--- src/rtl/readreg_port_scheduler_pkg.sv ---
// readreg_port_scheduler_pkg: shared sizing for the readreg read-port scheduler.
package readreg_port_scheduler_pkg;
  localparam int READREG_WIDTH    = 2;
  localparam int READREG_PORT_NUM = 2;
  localparam int PHY_REG_ID_WIDTH = 7;
  localparam int REG_DATA_WIDTH   = 32;
endpackage

--- src/rtl/readreg_port_scheduler_lowest_n_selector.sv ---
// lowest_n_selector: grants up to PORT_NUM lowest set request bits, port p taking the p-th lowest.
module lowest_n_selector #(
  parameter int REQ_NUM  = 4,
  parameter int PORT_NUM = 2,
  parameter int IDX_W    = (REQ_NUM > 1) ? $clog2(REQ_NUM) : 1
) (
  input  logic [REQ_NUM-1:0]               i_req,
  output logic [REQ_NUM-1:0]               o_grant,
  output logic [PORT_NUM-1:0][IDX_W-1:0]   o_idx,
  output logic [PORT_NUM-1:0]              o_vld
);
  logic [REQ_NUM-1:0] w_rem;
  logic               w_hit;
  always_comb begin
    w_rem   = i_req;
    w_hit   = 1'b0;
    o_grant = '0;
    o_idx   = '0;
    o_vld   = '0;
    for (int p = 0; p < PORT_NUM; p++) begin
      w_hit = 1'b0;
      for (int r = 0; r < REQ_NUM; r++) begin
        if (!w_hit && w_rem[r]) begin
          w_hit      = 1'b1;
          w_rem[r]   = 1'b0;
          o_grant[r] = 1'b1;
          o_idx[p]   = IDX_W'(r);
          o_vld[p]   = 1'b1;
        end
      end
    end
  end
endmodule

--- src/rtl/readreg_port_scheduler.sv ---
// readreg_port_scheduler: spreads a bundle's operand reads over the phyf ports across cycles,
// buffering returned data and stalling rename until every needed operand is collected.
module readreg_port_scheduler
  import readreg_port_scheduler_pkg::*;
#(
  parameter int REQ_NUM    = READREG_WIDTH * 2,
  parameter int PORT_NUM   = READREG_PORT_NUM,
  parameter int ID_WIDTH   = PHY_REG_ID_WIDTH,
  parameter int DATA_WIDTH = REG_DATA_WIDTH
) (
  input  logic                                clk,
  input  logic                                rst,
  input  logic                                i_req_valid,
  input  logic [REQ_NUM-1:0]                  i_req_need,
  input  logic [REQ_NUM-1:0][ID_WIDTH-1:0]    i_req_id,
  output logic [PORT_NUM-1:0][ID_WIDTH-1:0]   o_phyf_id,
  input  logic [PORT_NUM-1:0][DATA_WIDTH-1:0] i_phyf_data,
  input  logic [PORT_NUM-1:0]                 i_phyf_data_valid,
  output logic [REQ_NUM-1:0][DATA_WIDTH-1:0]  o_resp_data,
  output logic [REQ_NUM-1:0]                  o_resp_data_valid,
  output logic                                o_resp_done,
  output logic                                o_rename_stall,
  input  logic                                i_issue_stall,
  input  logic                                i_flush
);
  localparam int IDX_W = (REQ_NUM > 1) ? $clog2(REQ_NUM) : 1;

  logic [REQ_NUM-1:0]                  r_served;
  logic [REQ_NUM-1:0][DATA_WIDTH-1:0]  r_buf_data;
  logic [REQ_NUM-1:0]                  r_buf_valid;
  logic [REQ_NUM-1:0]                  w_pending;
  logic [REQ_NUM-1:0]                  w_grant;
  logic [PORT_NUM-1:0][IDX_W-1:0]      w_idx;
  logic [PORT_NUM-1:0]                 w_pvld;
  logic [REQ_NUM-1:0][DATA_WIDTH-1:0]  w_gdata;
  logic [REQ_NUM-1:0]                  w_gvld;

  assign w_pending      = i_req_valid ? (i_req_need & ~r_served) : '0;
  assign o_resp_done    = i_req_valid && ((w_pending & ~w_grant) == '0);
  assign o_rename_stall = i_req_valid && (!o_resp_done || i_issue_stall);

  lowest_n_selector #(
    .REQ_NUM (REQ_NUM),
    .PORT_NUM(PORT_NUM),
    .IDX_W   (IDX_W)
  ) u_sel (
    .i_req  (w_pending),
    .o_grant(w_grant),
    .o_idx  (w_idx),
    .o_vld  (w_pvld)
  );

  // Route each port's read back to the operand it was granted to.
  always_comb begin
    o_phyf_id = '0;
    w_gdata   = '0;
    w_gvld    = '0;
    for (int p = 0; p < PORT_NUM; p++) begin
      if (w_pvld[p]) begin
        o_phyf_id[p]      = i_req_id[w_idx[p]];
        w_gdata[w_idx[p]] = i_phyf_data[p];
        w_gvld[w_idx[p]]  = i_phyf_data_valid[p];
      end
    end
  end

  always_comb begin
    o_resp_data       = '0;
    o_resp_data_valid = '0;
    for (int r = 0; r < REQ_NUM; r++) begin
      o_resp_data[r]       = w_grant[r] ? w_gdata[r] : (i_req_valid && r_served[r]) ? r_buf_data[r] : '0;
      o_resp_data_valid[r] = w_grant[r] ? w_gvld[r] : (i_req_valid && r_served[r] && r_buf_valid[r]);
    end
  end

  always_ff @(posedge clk or posedge rst) begin
    if (rst) begin
      r_served    <= '0;
      r_buf_data  <= '0;
      r_buf_valid <= '0;
    end else if (i_flush || (o_resp_done && !i_issue_stall)) begin
      r_served <= '0;
    end else if (i_req_valid) begin
      r_served <= r_served | w_grant;
      for (int r = 0; r < REQ_NUM; r++) begin
        if (w_grant[r]) begin
          r_buf_data[r]  <= w_gdata[r];
          r_buf_valid[r] <= w_gvld[r];
        end
      end
    end
  end
endmodule

--- config.mk ---
export PLATFORM = asap7
export DESIGN_NAME = readreg_port_scheduler
export DESIGN_NICKNAME = d
export VERILOG_FILES = /design/src/rtl/readreg_port_scheduler_pkg.sv /design/src/rtl/readreg_port_scheduler_lowest_n_selector.sv /design/src/rtl/readreg_port_scheduler.sv
export SDC_FILE = /design/constraint.sdc
export NUM_CORES = 1
export LEC_CHECK = 0
export BUFFER_PORTS_ARGS = -buffer_cell BUFx2_ASAP7_75t_R
export CORE_ASPECT_RATIO = 1.25
export CORE_UTILIZATION = 57
export CORNER = BC
export CTS_BUF_LIST = BUFx2_ASAP7_75t_R
export DETAILED_ROUTE_END_ITERATION = 12
export PLACE_DENSITY = 0.84
export SLEW_MARGIN = 20
export SYNTH_ARGS = -nofsm -noshare
export SYNTH_HDL_FRONTEND = slang
export SYNTH_HIERARCHICAL = 1
export SYNTH_MINIMUM_KEEP_SIZE = 0
export SYNTH_SLANG_ARGS = --single-unit
--- constraint.sdc ---
# times in ps, capacitances in fF
create_clock -name clk -period 650 [get_ports clk]
set_input_delay 162.5 -clock clk [delete_from_list [all_inputs] [get_ports clk]]
set_output_delay 162.5 -clock clk [all_outputs]
set_load 10 [all_outputs]
==> reports/metrics.cfg, run 1 <==
[run_status]
status=finished clean

[yosys]
syn_area_um2=149.4
synth.avg_cell_area_um2=0.1232
synth.distinct_cells=26
yosysTopAreaCell=DFFASRHQNx1
netlist_instances=1213
synth_most_common_cell=INVx1
synth_top_area_share_pct=34.50
ys_seq_elements=136
ys.flop_type=DFFASRHQNx1
netlist_top_cells_area=DFFASRHQNx1 (35%), AO22x1 (12%), OA21x2 (9.2%), AO21x1 (9.0%), AND4x1 (9.0%)
yosysWarnings=33
ys_async_sr_fraction_pct=100.0
ys_seq_area_share_pct=34.50
ys_top_cells_by_count=INVx1 (163), AO21x1 (154), OR2x2 (142)

[power_and_ir_drop]
p_per_area_nw_per_um2=6166
total_power_uw=1070
power.leakage_uw=0.09936
ir_drop_uv=1654

[placed_design]
io_buffers=250
pre_cts_ws_ps=21.70
gp_congestion=0.5764
dp_hpwl_mm=2.936

[setup_path]
worstPathCellList=BUFx2 > AND3x2 > NAND2x1 > OA211x2 > NAND2x1 > OR2x2 > AND4x1 > AO21x1 > AO22x1 > BUFx2
crit_path_end_kind=output port
worst_path_max_delay_cell=OR2x2
crit_required_ps=488
crit_type=input pin to output port
arrival_ps=479
critPathMaxStageDelay_ps=49
cp_max_fo=33
startpoint_type=input pin

[floorplanning]
rows=66
die_h_um=20.10
start_util_pct=58.16
fp.dieW_um=16.48
ioPinCount=251
dieArea_um2=331.3
core_area_um2=256.9

[route]
viasPerCell=8.191
wl_mm=4.362
drtAntennaViolNets=0
route.m4.wl_um=744
wl_m3_mm=2.180
wl_per_cell_um=2.601
drcViolationCount=0
first_pass_iters=4
drtIter0Drc=443
drt-m2-wl_mm=1.214
dr_total_vias=13737

[timing]
fin_ws_ps=8.302
fin_crit_sh_pct=98.72
grt_setup_unrepaired=false
fin_tns_setup_ps=0
setup_viol=0
period_minus_slack_ps=641.7
worst_pin_slew_ps=161.3
worst_clock_skew_ps=4.677
final_max_slew_viol_count=0
slew_headroom_pct=49.59
fmax_ghz=1.558
hold_viol_final=0

[clock_network]
cts_resized=0
max-clock-path-buffers=2
path_clk_slew_ps=28
cts.htree.levels=4
postCtsSetupBuffers=0
cts_num_sinks=136
clock_tree.root_cell=BUFx2
cts_tree=built
cts-buffers-inserted=17
clk_latency_ps=62
ctsHoldBuffers=0

[cells_and_area]
nFillCells=1456
nets=1635
drive_above_1_share_pct=42.52
multiInputGateArea_um2=81.17
syn2layout_area_growth_pct=16.16
seq_area_um2=51.55
antenna_cells=0

[global_routing]
grt-ovfl-total=0
first_global_vias=12535
grt_max_degree=44
grt_usage_pct=15.73
grt_pass1_wl_mm=6.609

[run]
cap_violations=0

[worst_hold_path]
hp-class=flop to flop

==> cell type report <==
| class | instances | share of cell area [%] |
|---|---|---|
| tap | 132 | 2.218 |
| clock inverter | 14 | 0.5964 |
| multi-input combinational | 797 | 46.76 |
| tie | 136 | 3.427 |
| inverter | 164 | 4.158 |
| clock buffer | 18 | 0.7560 |
| sequential | 136 | 29.70 |
| timing repair buffer | 280 | 12.38 |
==> final timing paths <==
path / start / end / slack (ps) / cells after the start
setup / recovery: i_req_valid / o_resp_data[102] / 8 / 10
hold / removal: r_served[1] / r_served[1] / 58 / 2
setup reg to reg: r_served[1] / r_buf_data[74] / 290 / 7
hold reg to reg: r_served[1] / r_served[1] / 58 / 2
max in group asynchronous: rst / r_served[3] / 394 / 5
min in group asynchronous: rst / r_buf_data[77] / 105 / 2
==> worst max-delay path: cells and delay by family <==
family	cells	cell delay (ps)
AOI/OAI and AO/OA	3	79
and+or+nand+nor	5	161
buffers and inverters	2	50
==> routing by layer <==
layer / GRT usage, % / up-vias / share of wire, %
M2: 33.82 / 7201 / 28
M4: 5.103 / 228 / 17
M6: 0 / 0 / 0
M7: 0 / - / 0
M1: - / 4778 / -
M3: 32.80 / 1530 / 50
M5: 5.076 / 0 / 5.1
==> per-stage QoR <==
stage,cell area [µm²],utilization [%],std cells,hold slack [ps]
floorplan,155.3,-,1348,55.30
global placement,170.6,66.39,1643,56.58
detailed placement,171.2,66.64,1645,57.20
CTS,173.6,67.56,1677,57.37
global route,173.6,67.56,1677,59.95
finish,173.6,67.56,1677,57.87
==> state kept, by name, summed over array words and instances, names as in the netlist <==
signal / count
r_buf_data: 128
r_buf_valid: 4
r_served: 4
==> layout by cell type, fill, tap and decap left out, drive strengths merged, types with 2 or more instances in the layout <==
cell type	n
OA21	134
AO21	154
NAND2	13
AND4	132
AO221	2
OR2	142
OA211	26
OA31	4
AND2	29
AND3	16
TIEHI	136
DFFASRHQN	136
OR3	4
BUF	298
AO22	132
INV	178
NOR2	7
==> cell families after synthesis <==
group	synth area share [%]
AO/OA/AOI/OAI	32.73
AND/OR/NAND/NOR	21.58
flip-flops	34.50
buffers and inverters	11.15
other	0.02927
==> where the power goes <==
part           internal (µW)  total (µW)  switching, µW
clock                   48.5         176            127
combinational            242         484            242
sequential               387         411           23.8
(Power assumes the default switching activity.)
==> run 2, diff against run 1 <==
--- a/config.mk
+++ b/config.mk
@@ -10,6 +10,7 @@
 export CORE_UTILIZATION = 57
 export CORNER = BC
 export CTS_BUF_LIST = BUFx2_ASAP7_75t_R
+export CTS_CLUSTER_DIAMETER = 8
 export DETAILED_ROUTE_END_ITERATION = 12
 export PLACE_DENSITY = 0.84
 export SLEW_MARGIN = 20
==> constraint.sdc (replaced) <==
# times in ps, capacitances in fF
create_clock -name clk -period 650 [get_ports clk]
set_input_delay 32.5 -clock clk [delete_from_list [all_inputs] [get_ports clk]]
set_output_delay 32.5 -clock clk [all_outputs]
set_load 10 [all_outputs]
==> run 2 against run 1 <==
  * Count of clock-buffer cells in the layout up 2
  * Clock skew up 1.8 ps
  * Worst hold slack worse by 55 ps
  * Die area unchanged
  * Global-route usage about the same
  * Sequential share of layout area up 0.11 points
  * First-iteration DRC count down 12%
  * Critical path type is now flop to output port
  * Largest cell class unchanged
  * Highest routed layer is now M6
==> reports/metrics.cfg, run 2 (synthesis results as in run 1) <==
[route]
viasPerCell=8.163  ; was 8.191
drtIter0Drc=390  ; was 443
first_pass_iters=4  ; unchanged
drt-m2-wl_mm=1.264  ; was 1.214 mm
wl_per_cell_um=2.631  ; was 2.601 µm
wl_mm=4.420  ; was 4.362 mm
drcViolationCount=0  ; unchanged
drtAntennaViolNets=0  ; unchanged
wl_m3_mm=2.163  ; was 2.180 mm
dr_total_vias=13713  ; was 13737
highest_layer=M6  ; was M5
route.m4.wl_um=766  ; was 744 µm

[cells_and_area]
syn2layout_area_growth_pct=15.74  ; was 16.16%
largest_register=r_buf_data  ; unchanged
antenna_cells=0  ; unchanged
nets=1638  ; was 1635
largest_reg_flops=128  ; unchanged
largest_registers=r_buf_data (128), r_buf_valid (4), r_served (4)  ; unchanged
drive_above_1_share_pct=42.64  ; was 42.52%
multiInputGateArea_um2=81.17  ; unchanged
nFillCells=1463  ; was 1456
final_cells=1680  ; was 1677
mostFrequentLayoutCell=BUFx2  ; unchanged
seq_area_um2=51.55  ; unchanged
layout_common_cells=BUFx2 (299), INVx1 (162), AO21x1 (154)  ; was BUFx2 (268), INVx1 (162), AO21x1 (154)

[floorplanning]
core_area_um2=256.9  ; unchanged
dieArea_um2=331.3  ; unchanged
die_h_um=20.10  ; unchanged
ioPinCount=251  ; unchanged
start_util_pct=58.16  ; unchanged
fp.dieW_um=16.48  ; unchanged
rows=66  ; unchanged

[placed_design]
dp_hpwl_mm=2.813  ; was 2.936 mm
gp_congestion=0.5704  ; was 0.5764
io_buffers=250  ; unchanged
dp_cells=1619  ; was 1645

[timing]
final_max_slew_viol_count=0  ; unchanged
worst_clock_skew_ps=6.482  ; was 4.677 ps
period_minus_slack_ps=548.5  ; was 641.7 ps
worst_pin_slew_ps=215.7  ; was 161.3 ps
fmax_ghz=1.823  ; was 1.558 GHz
hold_viol_final=0  ; unchanged
setup_viol=0  ; unchanged
slew_headroom_pct=32.60  ; was 49.59%
grt_setup_unrepaired=false  ; unchanged
fin_crit_sh_pct=84.38  ; was 98.72%
fin_tns_setup_ps=0  ; unchanged

[run]
cap_violations=0  ; unchanged

[clock_network]
max-clock-path-buffers=2  ; unchanged
postCtsSetupBuffers=0  ; unchanged
cts.htree.levels=4  ; unchanged
cts_tree=built  ; unchanged
cts-buffers-inserted=17  ; unchanged
path_clk_slew_ps=31  ; was 28 ps
clk_latency_ps=63  ; was 62 ps
clock_tree.root_cell=BUFx2  ; unchanged
cts_num_sinks=136  ; unchanged

[setup_path]
crit_type=flop to output port  ; was input pin to output port
crit_required_ps=618  ; was 488 ps
cp_max_fo=41  ; was 33
crit_path_end_kind=output port  ; unchanged
arrival_ps=516  ; was 479 ps
startpoint_type=flop  ; was input pin

[power_and_ir_drop]
p_per_area_nw_per_um2=6197  ; was 6166 nW/µm²
ir_drop_uv=1827  ; was 1654 µV
power.leakage_uw=0.09774  ; was 0.09936 µW

[global_routing]
grt_max_degree=73  ; was 44
grt_pass1_wl_mm=6.555  ; was 6.609 mm
grt_usage_pct=15.73  ; about the same
first_global_vias=12334  ; was 12535
grt-ovfl-total=0  ; unchanged

[run_status]
status=finished clean  ; unchanged

[worst_hold_path]
hp-class=input pin to flop  ; was flop to flop

==> run 2: cell types whose count changed in the layout (fill, tap and decap cells not counted), moves of 2 or more <==
cell and change:
BUFx3 -23, BUFx2 +31, INVx2 -3, BUFx16f -2
==> run 2: final cells by class <==
| class | instances | area share (%) |
|---|---|---|
| repair buffers | 283 | 12.03 |
| flip-flops and latches | 136 | 29.81 |
| clock inverters | 12 | 0.5480 |
| clock buffers | 20 | 0.8430 |
| inverters | 164 | 4.173 |
| well taps | 132 | 2.226 |
| tie cells | 136 | 3.440 |
| multi-input cells | 797 | 46.93 |
==> run 2: through the flow <==
step                      utilization [%]  worst slack (ps)  cell area (µm²)  power (µW)  hold WS, ps
after detailed placement            65.55             165.3            168.4       891.7        57.89
after CTS                           66.55             113.9            171.0        1062      0.09802
after floorplan                         -             323.2            155.3       835.2        51.73
after global routing                67.31             88.40            172.9        1098       0.1158
final                               67.31             101.5            172.9        1072        2.893
after global placement              65.55             171.5            168.4       885.9        58.06
==> run 2: repair_timing <==
| item | 4_1_cts | 5_1_grt |
|---|---|---|
| hold buffers | 2 | 27 |
| setup endpoints to repair | 0 | 0 |
| resized for setup | 0 | 0 |
| hold endpoints to repair | 5 | 62 |
==> run 2: final timing paths <==
check,startpoint,endpoint,slack [ps],cells past startpoint
hold / removal,i_phyf_data_valid[1],r_buf_valid[2],3,3
setup / recovery,r_served[1],o_resp_data[44],102,10
min in group asynchronous,rst,r_buf_data[108],11,3
setup reg to reg,r_served[0],r_buf_data[109],185,10
max in group asynchronous,rst,r_buf_data[106],477,4
hold reg to reg,r_served[1],r_served[1],59,2
==> run 2: power by group <==
| group | internal [µW] | switching, µW | leakage [µW] |
|---|---|---|---|
| clock | 51.9 | 126 | 0.00154 |
| combinational | 241 | 242 | 0.0802 |
| sequential | 387 | 23.7 | 0.0160 |
==> run 2: critical path: stages, from the launching register on <==
cell         delay [ps]
DFFASRHQNx1          48
AND3x2               61
NOR2x2               23
AND3x1               18
AO221x2              44
INVx1                48
OR3x1                87
AND4x1               37
AO21x1               14
AO22x1               19
BUFx2                27
==> run 2: routing by layer <==
layer,vias up,global-route usage (%)
M6,0,0
M7,-,0
M5,4,5.125
M1,4784,-
M4,264,4.995
M3,1481,31.65
M2,7180,35.37
==> run 3, diff against run 2 <==
--- a/config.mk
+++ b/config.mk
@@ -5,9 +5,10 @@
 export SDC_FILE = /design/constraint.sdc
 export NUM_CORES = 1
 export LEC_CHECK = 0
+export ABC_AREA = 1
 export BUFFER_PORTS_ARGS = -buffer_cell BUFx2_ASAP7_75t_R
 export CORE_ASPECT_RATIO = 1.25
-export CORE_UTILIZATION = 57
+export CORE_UTILIZATION = 59
 export CORNER = BC
 export CTS_BUF_LIST = BUFx2_ASAP7_75t_R
 export CTS_CLUSTER_DIAMETER = 8
==> constraint.sdc (replaced) <==
# times in ps, capacitances in fF
create_clock -name clk -period 540 [get_ports clk]
set_input_delay 27 -clock clk [delete_from_list [all_inputs] [get_ports clk]]
set_output_delay 27 -clock clk [all_outputs]
set_load 10 [all_outputs]
==> run 3 against run 2 <==
  * The flow now finishes with violations (negative hold slack)
  * Cell count grew 28%
  * Sequential cell count is the same
  * Combinational power grew 3%
  * Synthesized area grew 31%
  * Routed wire length grew 29%
  * Worst hold slack lost 3.6 ps
  * Largest power group unchanged
==> reports/metrics.cfg, run 3 <==
[setup_path]
cp_max_fo=67  ; was 41
crit_required_ps=513  ; was 618 ps
arrival_ps=482  ; was 516 ps
crit_type=flop to output port  ; unchanged
startpoint_type=flop  ; unchanged
crit_path_end_kind=output port  ; unchanged

[yosys]
ys_async_sr_fraction_pct=100.0  ; unchanged
synth.avg_cell_area_um2=0.1167  ; was 0.1232 µm²
ys.flop_type=DFFASRHQNx1  ; unchanged
syn_area_um2=195.5  ; was 149.4 µm²
ys_seq_elements=136  ; unchanged
ys_seq_area_share_pct=26.37  ; was 34.50%
netlist_instances=1676  ; was 1213
synth.distinct_cells=24  ; was 26
yosysTopAreaCell=DFFASRHQNx1  ; unchanged
ys_top_cells_by_count=AO21x1 (265), INVx1 (186), NOR2x1 (148)  ; was INVx1 (163), AO21x1 (154), OR2x2 (142)
synth_top_area_share_pct=26.37  ; was 34.50%
synth_most_common_cell=AO21x1  ; was INVx1
netlist_top_cells_area=DFFASRHQNx1 (26%), AO21x1 (12%), NAND3x1 (11%), OAI21x1 (8.2%), NOR2x1 (6.6%)  ; was DFFASRHQNx1 (35%), AO22x1 (12%), OA21x2 (9.2%), AO21x1 (9.0%), AND4x1 (9.0%)
yosysWarnings=33  ; unchanged

[global_routing]
first_global_vias=14483  ; was 12334
grt_usage_pct=16.41  ; was 15.73%
grt_pass1_wl_mm=8.337  ; was 6.555 mm
grt-ovfl-total=0  ; unchanged
grt_max_degree=75  ; was 73

[floorplanning]
die_h_um=22.35  ; was 20.10 µm
dieArea_um2=408.7  ; was 331.3 µm²
ioPinCount=251  ; unchanged
core_area_um2=329.1  ; was 256.9 µm²
rows=75  ; was 66
start_util_pct=59.41  ; was 58.16%
fp.dieW_um=18.28  ; was 16.48 µm

[placed_design]
post_dp_cell_area_um2=215.1  ; was 168.4 µm²
io_buffers=250  ; unchanged
pre_cts_ws_ps=121.0  ; was 165.3 ps
gp_congestion=0.6333  ; was 0.5704
dp_hpwl_mm=4.114  ; was 2.813 mm

[cells_and_area]
antenna_cells=0  ; unchanged
layout_common_cells=BUFx2 (309), AO21x1 (265), INVx1 (182)  ; was BUFx2 (299), INVx1 (162), AO21x1 (154)
syn2layout_area_growth_pct=12.95  ; was 15.74%
largest_registers=r_buf_data (128), r_buf_valid (4), r_served (4)  ; unchanged
design_area_um2=220.9  ; was 172.9 µm²
nFillCells=1786  ; was 1463
nets=2097  ; was 1638
mostFrequentLayoutCell=BUFx2  ; unchanged
drive_above_1_share_pct=28.75  ; was 42.64%
largest_reg_flops=128  ; unchanged
largest_register=r_buf_data  ; unchanged
finish.utilization_pct=67.10  ; was 67.31%

[run]
cap_violations=0  ; unchanged

[timing]
slew_headroom_pct=21.99  ; was 32.60%
whs_ps=-0.7544  ; was 2.893 ps
setup_viol=0  ; unchanged
hold_viol_final=1  ; was 0
worst_clock_skew_ps=4.450  ; was 6.482 ps
fmax_ghz=1.965
fin_tns_setup_ps=0  ; unchanged
period_minus_slack_ps=509.0
final_max_slew_viol_count=0  ; unchanged
fin_crit_sh_pct=94.27
worst_pin_slew_ps=249.6  ; was 215.7 ps
fin_ws_ps=30.96  ; was 101.5 ps
grt_setup_unrepaired=false  ; unchanged

[route]
drcViolationCount=0  ; unchanged
wl_per_cell_um=2.642  ; was 2.631 µm
wl_mm=5.699  ; was 4.420 mm
wl_m3_mm=2.821  ; was 2.163 mm
viasPerCell=7.694  ; was 8.163
route.m4.wl_um=929  ; was 766 µm
dr_total_vias=16595  ; was 13713
drtIter0Drc=530  ; was 390
first_pass_iters=6  ; was 4
drtAntennaViolNets=0  ; unchanged
drt-m2-wl_mm=1.619  ; was 1.264 mm

[power_and_ir_drop]
power_frac_comb_pct=47.8  ; was 45.1%
switching_share_pct=49.90  ; was 36.49%
ir_drop_uv=2127  ; was 1827 µV
power.leakage_uw=0.1282  ; was 0.09774 µW
seqPwrFrac_pct=30.3  ; was 38.3%
pwr-share-clk_pct=21.9  ; was 16.6%
p_int_uw=522.4  ; was 680.5 µW
p_sw_uw=520.4  ; was 391.1 µW
p_per_area_nw_per_um2=4722  ; was 6197 nW/µm²

[worst_hold_path]
hp-class=input pin to asynchronous set/reset pin  ; was input pin to flop

[run_status]
violations=negative hold slack
status=finished with violations  ; was finished clean

[clock_network]
cts-buffers-inserted=17  ; unchanged
clk_latency_ps=65  ; was 63 ps
path_clk_slew_ps=30  ; was 31 ps
clock_tree.root_cell=BUFx2  ; unchanged
cts_num_sinks=136  ; unchanged
cts_resized=0  ; unchanged
max-clock-path-buffers=2  ; unchanged
cts_tree=built  ; unchanged
cts.htree.levels=4  ; unchanged

## run 3: changes by cell type in the layout (fill, tap and decap cells not counted), moves of 116 or more
cell and delta:
AND3x1 +122, AND4x1 -132, NAND3x1 +132, NOR2x1 +141
OA21x2 -116, OAI21x1 +137, OR2x2 -142
## run 3: layout make-up
class	instances	area, µm²	area share [%]
Tap cell	150	4.374	1.980
Multi-Input combinational cell	1195	123.3	55.81
Clock buffer	18	1.312	0.5941
Inverter	189	8.398	3.802
Tie cell	136	5.949	2.693
Clock inverter	14	1.414	0.6403
Sequential cell	136	51.55	23.34
Timing Repair Buffer	319	24.60	11.14
## run 3: worst paths after layout
check                               start                to  slack [ps]  cells past startpoint
min                                   rst    r_buf_data[48]        -0.8                      4
max reg2reg                   r_served[1]    r_buf_data[38]          93                     14
max                           r_served[1]  o_resp_data[121]          31                     10
min in group clk                  i_flush       r_served[1]           5                      5
min reg2reg                r_buf_data[21]    r_buf_data[21]          46                      3
max in group asynchronous             rst   r_buf_data[111]         393                      5
## run 3: through the flow
stage / power [µW] / instances
floorplan: 745.1 / 1811
global placement: 802.2 / 2083
detailed placement: 808.5 / 2084
CTS: 1035 / 2156
global route: 1070 / 2157
finish: 1043 / 2157
## run 3: worst max-delay path, cell delays in order, from the launching register on
cell and delay [ps]:
DFFASRHQNx1 55, AND3x2 59, NOR2x1 23, AOI21x1 30, NOR2x2 15, BUFx6f 28
INVx2 18, BUFx3 67, AND3x1 28, AO21x1 12, BUFx2 26
## run 3: metal layers
layer	GRT usage, %	up-vias	part of all wire (%)
M1	-	5950	-
M2	34.27	8812	28
M3	33.26	1571	49
M4	6.776	256	16
M5	6.232	6	5.6
M6	0	0	0.12
M7	0	-	0
## run 3: power groups by stage
stage / Clock (µW) / Combinational [µW] / Sequential (µW)
2_1_floorplan: 0 / 422 / 323
3_3_place_gp: 0 / 479 / 324
3_5_place_dp: 0 / 484 / 324
4_1_cts: 227 / 492 / 316
5_1_grt: 239 / 513 / 318
6_report: 229 / 498 / 316
## run 3: what timing repair did
item	CTS	global route
endpoints found under the hold margin	60	2
setup buffers	0	0
hold buffers	40	1
## run 3: cells by family (layout without fill, tap and decap cells)
kind of cell	Yosys count	in the layout	share of synthesized area, %
flops	136	136	26.37
buf+inv	344	540	10.71
simple gates	741	741	39.70
compound gates	454	454	23.20
other cells	1	136	0.02237
